**config.mk**
```make
export PLATFORM = asap7
export DESIGN_NAME = pc_sequencer
export DESIGN_NICKNAME = d
export VERILOG_FILES = /design/src/rtl/pc_sequencer.sv
export SDC_FILE = /design/constraint.sdc
export NUM_CORES = 1
export LEC_CHECK = 0
export BUFFER_PORTS_ARGS = -buffer_cell BUFx2_ASAP7_75t_R
export CORE_UTILIZATION = 25
export CORNER = TC
export DETAILED_ROUTE_END_ITERATION = 12
export PLACE_DENSITY_LB_ADDON = 0.05
export SYNTH_ARGS = -nofsm -noshare
export SYNTH_HDL_FRONTEND = slang
export SYNTH_SLANG_ARGS = --single-unit
export TNS_END_PERCENT = 20
```
**constraint.sdc**
```tcl
# times in ps, capacitances in fF
create_clock -name i_clk -period 1110 [get_ports i_clk]
set_input_delay 222 -clock i_clk [delete_from_list [all_inputs] [get_ports i_clk]]
set_output_delay 222 -clock i_clk [all_outputs]
set_load 1 [all_outputs]
```
**src/rtl/pc_sequencer.sv**
```systemverilog
// Program-counter sequencer: holds, steps or redirects the fetch PC, resolves
// memory stalls and inserts one wrong-path bubble after every applied redirect.
//
// state | meaning
// BOOT  | single post-reset cycle, PC held, no fetch issued
// RUN   | fetch issued, PC steps or takes a decoded redirect
// STALL | memory busy, PC held, first redirect seen is parked in pending
// FLUSH | one wrong-path bubble after a redirect, decode inputs ignored
module pc_sequencer #(
    parameter logic [31:0] RESET_VECTOR = 32'h0000_0000,
    parameter logic [31:0] PC_STEP      = 32'd4,
    parameter int          OFFSET_W     = 8
) (
    input  logic                i_clk,
    input  logic                i_reset,
    input  logic                i_jump,
    input  logic                i_branch_eq,
    input  logic                i_branch_ne,
    input  logic                i_zero,
    input  logic [OFFSET_W-1:0] i_offset,
    input  logic                i_imem_busy,
    input  logic                i_dmem_busy,
    output logic [31:0]         o_pc,
    output logic                o_pc_sel,
    output logic                o_fetch_valid,
    output logic [1:0]          o_state
);

    typedef enum logic [1:0] {
        S_BOOT  = 2'b00,
        S_RUN   = 2'b01,
        S_STALL = 2'b10,
        S_FLUSH = 2'b11
    } state_t;

    state_t      r_state;
    logic [31:0] r_pc;
    logic [31:0] r_pend;
    logic        r_pend_valid;
    logic        r_pc_sel;
    logic        r_fetch_valid;

    logic        w_take;
    logic        w_stall;
    logic [31:0] w_off_ext;
    logic [31:0] w_off_bytes;
    logic [31:0] w_target;

    assign w_take      = i_jump | (i_branch_eq & i_zero) | (i_branch_ne & ~i_zero);
    assign w_stall     = i_imem_busy | i_dmem_busy;
    assign w_off_ext   = {{(32-OFFSET_W){i_offset[OFFSET_W-1]}}, i_offset};
    assign w_off_bytes = {w_off_ext[29:0], 2'b00};
    // Plain 32-bit sum: wrap-around is intentional and silent.
    assign w_target    = r_pc + PC_STEP + w_off_bytes;

    // Decode/stall inputs are only looked at inside the states that consume
    // them, so garbage on them during BOOT or FLUSH cannot reach the PC.
    always_ff @(posedge i_clk) begin
        if (i_reset) begin
            r_state       <= S_BOOT;
            r_pc          <= RESET_VECTOR;
            r_pend        <= 32'h0;
            r_pend_valid  <= 1'b0;
            r_pc_sel      <= 1'b0;
            r_fetch_valid <= 1'b0;
        end else begin
            r_pc_sel <= 1'b0;
            case (r_state)
                S_BOOT: begin
                    r_state       <= S_RUN;
                    r_fetch_valid <= 1'b1;
                end
                S_RUN: begin
                    if (w_stall) begin
                        r_state       <= S_STALL;
                        r_fetch_valid <= 1'b0;
                        if (w_take) begin
                            r_pend       <= w_target;
                            r_pend_valid <= 1'b1;
                        end
                    end else if (w_take) begin
                        r_pc          <= w_target;
                        r_pc_sel      <= 1'b1;
                        r_state       <= S_FLUSH;
                        r_fetch_valid <= 1'b0;
                    end else begin
                        r_pc <= r_pc + PC_STEP;
                    end
                end
                S_STALL: begin
                    if (w_stall) begin
                        // Oldest redirect wins; younger decodes are wrong-path.
                        if (w_take && !r_pend_valid) begin
                            r_pend       <= w_target;
                            r_pend_valid <= 1'b1;
                        end
                    end else if (r_pend_valid) begin
                        r_pc          <= r_pend;
                        r_pc_sel      <= 1'b1;
                        r_pend_valid  <= 1'b0;
                        r_state       <= S_FLUSH;
                    end else begin
                        // PC held so the stalled fetch is reissued and re-decoded.
                        r_state       <= S_RUN;
                        r_fetch_valid <= 1'b1;
                    end
                end
                S_FLUSH: begin
                    if (w_stall) begin
                        r_state <= S_STALL;
                    end else begin
                        r_state       <= S_RUN;
                        r_fetch_valid <= 1'b1;
                    end
                end
                default: begin
                    r_state       <= S_BOOT;
                    r_fetch_valid <= 1'b0;
                end
            endcase
        end
    end

    assign o_pc          = r_pc;
    assign o_pc_sel      = r_pc_sel;
    assign o_fetch_valid = r_fetch_valid;
    assign o_state       = r_state;

endmodule

```
### Word-level counts from Yosys, hierarchy flattened

Cells that the tools add are included.
W data, S select, Z words.

* eq/ne operators: 14
* reduce and logical (&&, ||, !) cells: 9
* add/sub/neg operators: 2
* muxes and demuxes: 32
* bitwise gates (word level): 6

Operators by type and width (number)
* $mux W32: 8
* $pmux W32 S2: 2
* $add A32 B3 Y32 const B: 1
* $add A32 B32 Y32: 1
* $ne A2 B2 Y1 const B: 9
* $mux W1: 13
* $reduce_and A4 Y1: 3
* $mux W2: 5
* $pmux W2 S4: 1
* $ne A3 B3 Y1 const B: 2
* $reduce_and A5 Y1: 1
* $eq A2 B2 Y1 const B: 2
* $pmux W1 S2: 2
* $pmux W1 S4: 1
* $or A1 B1 Y1: 3
* $and A1 B1 Y1: 2
* $eq A2 B1 Y1 const B: 1
* $logic_not A2 Y1: 1
* $reduce_and A2 Y1: 1
* $reduce_bool A2 Y1: 1
* $logic_and A1 B1 Y1: 1
* $logic_not A1 Y1: 1
* $not A1 Y1: 1

* logic and storage cells: 69
* bits in registers: 69
* input bits: 16

### Longest topological paths before layout

Gate-level depths: netlist of the first run.

* depth after elaboration: 7
* depth in mapped cells: 14

### Worst setup path before layout of the first run

Ideal clock, no wire load.

* path kind: input to register
* start point: input port i_offset[0]
* end point: register r_pc[28] (netlist: o_pc[28])
* slack: 522.2 ps
* cell stages on the path: 13
* arrival time: 567.6 ps
* required time: 1089.9 ps
* cells stage by stage: AND2x2 > FAx1 > INVx1 > AOI22x1 > AO221x1 > NAND2x1 > AND4x1 > OA21x2 > AND3x1 > AO211x2 > XNOR2x1 > OA211x2 > OA211x2

* word-level cells in the longest chain between the ends: 4

Ends and longest elaborated chain
* start: declaration: line 20 `input logic [OFFSET_W-1:0] i_offset,`
* $add A32 B32 Y32: line 54 `assign w_target = r_pc + PC_STEP + w_off_bytes;`
* $mux W32: line 81 `end else if (w_take) begin`
* $mux W32: line 74 `if (w_stall) begin`
* $pmux W32 S2: line 68 `case (r_state)`
* end signal: assignment: line 82 `r_pc <= w_target;`
* end signal: assignment: line 87 `r_pc <= r_pc + PC_STEP;`
* end signal: assignment: line 98 `r_pc <= r_pend;`
* end: declaration: line 37 `logic [31:0] r_pc;`

No other way between the ends. The select of a mux whose other input is x is not followed.
A chain may end at the register's enable or synchronous reset.

### Worst setup path in the final report of the first run

* start point: register r_pc[2] (netlist: o_pc[2])
* end point: register r_pc[30] (netlist: o_pc[30])

* word-level cells in the longest chain between the ends: 5

Ends and longest elaborated chain (line)
* $add A32 B3 Y32 *: 54, 87
* $add A32 B32 Y32: 54
* $mux W32 *: 81
* $mux W32 *: 74
* $pmux W32 S2 *: 68

Mark *: on every way between the ends. The rest lies on a longest branch, timed or not. The select of a mux whose other input is x is not followed.

==> impl_metrics.py, run 1 <==
metrics = {
    "status": {
        "outcome": "finished clean",
    },
    "drt": {
        "final_antenna_net_count": 0,
        "wl_m4_um": 141,
        "m3_length_um": 1580,
        "first_pass_iters": 4,
        "vias": 8126,
        "dr.max_layer_used": "M5",
        "drt_iter0_markers": 166,
        "totalWireLength_um": 3170,
        "wl_per_cell_um": 3.14,
        "drc_errors": 0,
        "viasPerCell": 8.07,
        "drt-m2-wl_um": 1380,
    },
    "timing": {
        "slew_headroom_pct": 23.1,
        "drv_slew": 0,
        "skew_ps": 5.35,
        "rsz0062_at_grt": "no",
        "fmax_mhz": 1550,
        "setup_violations": 0,
        "tns_ps": 0,
        "period_minus_slack_ps": 645,
        "tightest_slew_ps": 246,
        "period_share_pct": 58.1,
        "hold_viol": 0,
    },
    "clock_tree": {
        "cts_made_buffers": 9,
        "cts_buffer_depth": 2,
        "hold_buffers": 0,
        "postCtsSetupRepairBufs": 0,
        "cts_sinks": 69,
        "cts_resized": 0,
        "ctsRootBufferMaster": "BUFx4",
        "clk_latency_ps": 68,
        "cts_tree": "done",
        "htreeDepth": 3,
        "cts.clk_slew.worst_paths_ps": 25,
    },
    "critical_path": {
        "crit_chain": "OR5x1 -> NOR2x1 -> AND3x1 -> AND4x1 -> XNOR2x2 -> OR4x1 -> AO211x2 -> OA211x2 -> XNOR2x1 -> AO221x1 -> OA211x2",
        "cp.arrival_ps": 710,
        "critical_path.most_common_cell": "OA211x2",
        "max_stage_delay_ps": 100,
        "crit_path_start_kind": "flop",
        "critical_path_class": "reg -> reg",
        "timing.rr.start": "o_pc[2]",
        "crit_fanout": 14,
        "r2r_setup_slack_ps": 465,
        "cp.required_ps": 1174,
        "critical_path_buf_inv_count": 0,
        "critPathCaptureType": "flop",
        "rr_endpoint": "o_pc[30]",
        "reg2reg_depth": 11,
        "crit_slowest_cell": "DFFHQNx1",
        "cp_top_family": "simple AND/OR/NAND/NOR gates",
    },
    "place": {
        "dpl-instance-area_um2": 105,
        "routabilityCongestion": 0.564,
        "dp_hpwl_um": 2220,
        "io_buffers": 51,
    },
    "cells_and_area": {
        "synthToLayoutAreaGrowth_pct": 6.06,
        "n_antenna_cell": 0,
        "layout-drive-gt1-share_pct": 39.0,
        "fin_area_um2": 107,
        "nets": 872,
    },
    "synthesis": {
        "yosysTopAreaCell": "DFFHQNx1",
        "synth_area_leaders": "DFFHQNx1 (20%), XNOR2x2 (10%), OA211x2 (7.5%)",
        "avgSynthCellArea_um2": 0.119,
        "synth-simple-area-share_pct": 27.6,
        "ys_warn_count": 1,
        "synth_comb_area_leader": "compound AO/OA/AOI/OAI gates",
        "synth_adder_area_share_pct": 0.463,
        "yosysSeqAreaShare_pct": 19.9,
        "async_flop_share_pct": 0,
        "synthCells": 847,
        "synth_nets": 864,
        "ys_seq_elements": 69,
        "ys.flop_type": "DFFHQNx1",
        "synthDistinctLibCells": 42,
        "synth_xor_area_share_pct": 12.3,
        "netlist.area_leader.share_pct": 19.9,
        "synth_area_um2": 101,
        "synth-compound-area-share_pct": 32.0,
    },
    "pwr": {
        "p_seq_share_pct": 33.8,
        "ir_drop_mv": 0.604,
        "p_int_uw": 178,
        "combPwrFrac_pct": 40.8,
        "p_leak_nw": 93.2,
        "netSwitchingPower_uw": 94.3,
        "switching_share_pct": 34.6,
        "power.density_nw_per_um2": 2550,
        "p_clk_share_pct": 25.4,
    },
    "floorplan": {
        "initial_core_util_pct": 25.2,
        "dieArea_um2": 488,
        "coreArea_um2": 400,
        "die_x_um": 22.1,
        "die_h_um": 22.1,
        "ios": 52,
        "num_rows": 74,
    },
    "hold_path": {
        "min_from": "o_pc[31]",
        "hold_end": "o_pc[31]",
        "hold_path_depth": 1,
        "hold_class": "reg -> reg",
    },
    "global_routing": {
        "grt_start_max_net_pins": 63,
        "grt-ovfl-total": 0,
        "grt.total_usage_pct": 7.78,
        "grt_pass1_wl_um": 4560,
        "grt_pass1_vias": 7444,
    },
    "job": {
        "drv_cap": 0,
    },
}
layout make-up:
| type | instances | area, µm² |
|---|---|---|
| Timing Repair Buffer | 58 | 4.33 |
| Inverter | 67 | 2.93 |
| Fill cell | 1891 | 293 |
| Clock inverter | 1 | 0.0729 |
| Clock buffer | 14 | 2.14 |
| Multi-Input combinational cell | 650 | 73.1 |
| Sequential cell | 69 | 20.1 |
| Tap cell | 148 | 4.32 |
synthesized netlist by cell type, drive strengths merged (3+ instances only):
master,n
XOR2,8
OR5,7
OR4,26
AOI21,12
AO22,6
NOR3,9
OA211,65
OA21,46
AO221,8
BUF,61
AND4,12
OAI22,4
OR2,19
AND2,40
AOI22,8
NOR2,28
NAND2,72
AO21,61
DFFHQN,69
OA31,4
AND3,34
OR3,45
AO211,3
NAND3,4
AOI211,11
INV,67
AOI221,3
AO31,5
OAI21,22
AO32,10
XNOR2,69
cell families after synthesis:
logic type,Yosys count
XOR/XNOR,77
AO/OA/AOI/OAI,272
buffers and inverters,128
flip-flops,69
adder cells (fa/ha/maj),3
AND/OR/NAND/NOR,298
layout by cell type, fill, tap and decap left out, types with 4 or more instances in the layout:
cell / count
AND2x2: 40
AND3x1: 34
AND4x1: 12
AO21x1: 60
AO221x1: 8
AO22x1: 6
AO31x2: 5
AO32x1: 10
AOI211x1: 11
AOI21x1: 12
AOI22x1: 8
BUFx2: 53
BUFx3: 7
BUFx4: 9
DFFHQNx1: 69
INVx1: 67
NAND2x1: 72
NAND3x1: 4
NOR2x1: 28
NOR3x1: 9
OA211x2: 65
OA21x2: 46
OA31x2: 4
OAI21x1: 22
OAI22x1: 4
OR2x2: 19
OR3x1: 45
OR4x1: 25
OR5x1: 7
XNOR2x1: 5
XNOR2x2: 64
XOR2x2: 8
power groups by stage:
stage	registers [mW]	logic [mW]	clock network [mW]
after global placement	0.0954	0.111	0
after CTS	0.0922	0.112	0.0710
after global routing	0.0928	0.117	0.0735
after floorplan	0.0921	0.0985	0
final	0.0922	0.111	0.0691
after detailed placement	0.0953	0.111	0
registers in the layout, summed over array words and instances, names as in the netlist:
name           count
r_pend            32
o_fetch_valid      1
o_pc              32
o_state            2
o_pc_sel           1
r_pend_valid       1
layer usage:
| metal | up-vias | GRT usage (%) |
|---|---|---|
| M1 | 3046 | - |
| M2 | 4664 | 18.3 |
| M3 | 362 | 16.3 |
| M4 | 54 | 1.27 |
| M5 | 0 | 1.66 |
| M6 | 0 | 0 |
| M7 | - | 0 |
worst reg2reg max path: cells and delay by family (launching register included):
family	cells	stage delay [ps]
simple gates	5	336
compound gates	4	128
flops	1	100
xor+xnor	2	79
stage by stage:
step | worst slack (ps) | std cells | total power [mW] | hold WS (ps) | utilization [%]
after floorplan | 522 | 847 | 0.191 | 58.8 | -
after global placement | 442 | 992 | 0.206 | 63.6 | 26.2
after detailed placement | 433 | 992 | 0.207 | 63.1 | 26.2
after CTS | 468 | 1007 | 0.275 | 62.8 | 26.7
after global routing | 448 | 1007 | 0.283 | 64.7 | 26.7
final | 465 | 1007 | 0.273 | 62.6 | 26.7
how the worst max path moves through the flow:
stage	startpoint	to	cells after the start
2_1_floorplan	i_offset[0]	o_pc[28]	13
3_3_place_gp	i_imem_busy	o_pc[17]	10
3_5_place_dp	i_imem_busy	o_pc[17]	10
4_1_cts	o_pc[2]	o_pc[30]	11
5_1_grt	o_pc[2]	o_pc[30]	11
6_report	o_pc[2]	o_pc[30]	11
(Power assumes the default switching activity.)
==> inputs of run 2 (changes only) <==
Settings changed: ABC_AREA from default to 1.
Clock period 1110 ps to 550 ps, I/O delays scaled along.
==> run 2 against run 1 <==
Sequential power up 110%. Clock skew down 0.96 ps. Final area up 7.7%. Core utilization up 0.50 points. Routed wire length rose by 5.0%.
==> impl_metrics.py, run 2 <==
metrics = {
    "cells_and_area": {
        "final_util_pct": 27.2,
        "mostFrequentLayoutCells": "NAND2x1 (127), INVx1 (120), NOR2x1 (120)",
        "synthToLayoutAreaGrowth_pct": 7.88,
        "nets": 1000,
        "layout-drive-gt1-share_pct": 26.4,
        "final_common_cell": "NAND2x1",
        "n_antenna_cell": 0,
    },
    "critical_path": {
        "cp.required_ps": 605,
        "reg2reg_depth": 16,
        "cp.arrival_ps": 561,
        "r2r_setup_slack_ps": 44,
        "timing.rr.start": "o_pc[5]",
        "critPathLaunch": "o_pc[5]",
        "crit_fanout": 6,
        "critical_path_class": "reg -> reg",
        "endpoint": "o_pc[31]",
        "critPathCaptureType": "flop",
        "crit_path_start_kind": "flop",
        "rr_endpoint": "o_pc[31]",
    },
    "synthesis": {
        "avgSynthCellArea_um2": 0.112,
        "ys_seq_elements": 69,
        "yosysTopAreaCell": "DFFHQNx1",
        "yosysMostFrequentCell": "NAND2x1",
        "async_flop_share_pct": 0,
        "ys_top_cells_by_count": "NAND2x1 (127), INVx1 (122), NOR2x1 (120)",
        "ys.flop_type": "DFFHQNx1",
        "synth_nets": 967,
        "synth_area_um2": 107,
        "synth_area_leaders": "DFFHQNx1 (19%), NAND2x1 (10%), NOR2x1 (9.8%)",
        "ys_warn_count": 1,
        "synthDistinctLibCells": 32,
        "yosysSeqAreaShare_pct": 18.8,
        "synthCells": 950,
        "netlist.area_leader.share_pct": 18.8,
    },
    "drt": {
        "drt_iter0_markers": 118,
        "vias": 7865,
        "first_pass_iters": 4,
        "viasPerCell": 6.90,
        "wl_per_cell_um": 2.92,
        "drc_errors": 0,
        "final_antenna_net_count": 0,
        "totalWireLength_um": 3320,
    },
    "pwr": {
        "power.density_nw_per_um2": 4760,
        "netSwitchingPower_uw": 209,
        "finalPower_uw": 549,
        "p_clk_share_pct": 23.7,
        "p_seq_share_pct": 34.9,
        "p_int_uw": 340,
        "combPwrFrac_pct": 41.4,
        "p_leak_nw": 94.5,
        "switching_share_pct": 38.0,
        "ir_drop_mv": 1.34,
    },
    "floorplan": {
        "ios": 52,
        "dieArea_um2": 514,
        "die_x_um": 22.7,
        "coreArea_um2": 423,
        "num_rows": 76,
        "initial_core_util_pct": 25.2,
        "die_h_um": 22.7,
    },
    "clock_tree": {
        "cts_made_buffers": 9,
        "htreeDepth": 3,
        "clk_latency_ps": 67,
        "ctsRootBufferMaster": "BUFx4",
        "cts_resized": 0,
        "cts_sinks": 69,
        "hold_buffers": 0,
        "cts.clk_slew.worst_paths_ps": 22,
        "cts_buffer_depth": 2,
        "postCtsSetupRepairBufs": 0,
        "cts_tree": "done",
    },
    "timing": {
        "period_share_pct": 92.0,
        "tightest_slew_ps": 167,
        "hold_viol": 0,
        "drv_slew": 0,
        "skew_ps": 4.40,
        "fmax_mhz": 1980,
        "slew_headroom_pct": 47.7,
        "rsz0062_at_grt": "no",
        "finalHoldWorstSlack_ps": 52.9,
        "period_minus_slack_ps": 506,
        "setup_violations": 0,
        "tns_ps": 0,
    },
    "hold_path": {
        "min_from": "r_pend[3]",
        "hold_class": "reg -> reg",
    },
    "global_routing": {
        "grt_pass1_vias": 7355,
        "grt-ovfl-total": 0,
        "grt_pass1_wl_um": 4780,
        "grt_start_max_net_pins": 41,
        "grt.total_usage_pct": 7.93,
    },
    "job": {
        "drv_cap": 0,
    },
    "place": {
        "dp_hpwl_um": 2620,
        "routabilityCongestion": 0.576,
        "io_buffers": 51,
    },
    "status": {
        "outcome": "finished clean",
    },
}
[run 2: area by class of cell]
type                       count  area [µm²]
inverter                     129        5.77
sequential                    69        20.1
multi-input combinational    705        77.3
tap                          152        4.43
timing repair buffer          69        5.47
clock inverter                 1      0.0729
fill                        2070         308
clock buffer                  15        2.03
[run 2: through the flow]
stage	area, µm²	instances	setup WS, ps
6_report	115	1140	43.9
5_1_grt	115	1140	16.4
4_1_cts	115	1140	42.3
3_5_place_dp	113	1124	39.3
3_3_place_gp	113	1124	36.2
2_1_floorplan	107	950	75.3
[run 2: critical path, stage by stage, from the launching register on]
cell and delay (ps):
DFFHQNx1 82, NOR2x1 34, NAND2x1 38, NOR3x1 47, NAND2x1 47, OAI21x1 28
NAND3x1 30, NAND2x1 24, NOR2x1 27, NAND2x1 24, NOR2x1 23, NAND2x1 14
NAND2x1 15, OAI21x1 11, NAND2x1 18, OAI21x1 13, AOI21x1 14
[run 2: cells by family (layout without fill, tap and decap cells)]
logic type                 count (synthesis)  count (layout)  synth area share (%)
DFF                                       69              69                  18.8
buffers and inverters                    176             214                  8.76
and+or+nand+nor                          318             318                  29.1
adders and majority gates                  1               1                 0.191
xor gates and xnor gates                  66              66                  9.94
AOI/OAI and AO/OA                        320             320                  33.1
[run 2: power by group through the flow]
stage / registers [mW] / logic [mW] / clock network, mW
after floorplan: 0.194 / 0.194 / 0
after global placement: 0.198 / 0.232 / 0
after detailed placement: 0.198 / 0.230 / 0
after CTS: 0.192 / 0.231 / 0.134
after global routing: 0.193 / 0.241 / 0.138
final: 0.191 / 0.227 / 0.130
[run 2: how the worst min path moves through the flow]
stage | cells past startpoint | to | slack [ps]
after detailed placement | 1 | r_pend[3] | 54
final | 1 | r_pend[3] | 53
after global placement | 1 | r_pend[3] | 53
after floorplan | 1 | r_pend[2] | 51
after global routing | 1 | r_pend[3] | 54
after CTS | 1 | r_pend[3] | 54
[run 2: per-layer routing]
metal / up-vias / routed length (µm) / GRT usage (%)
M1: 3141 / - / -
M2: 4494 / 1530 / 19.1
M3: 196 / 1650 / 16.4
M4: 34 / 98 / 1.51
M5: 0 / 42 / 1.08
M6: 0 / 0 / 0
M7: - / 0 / 0
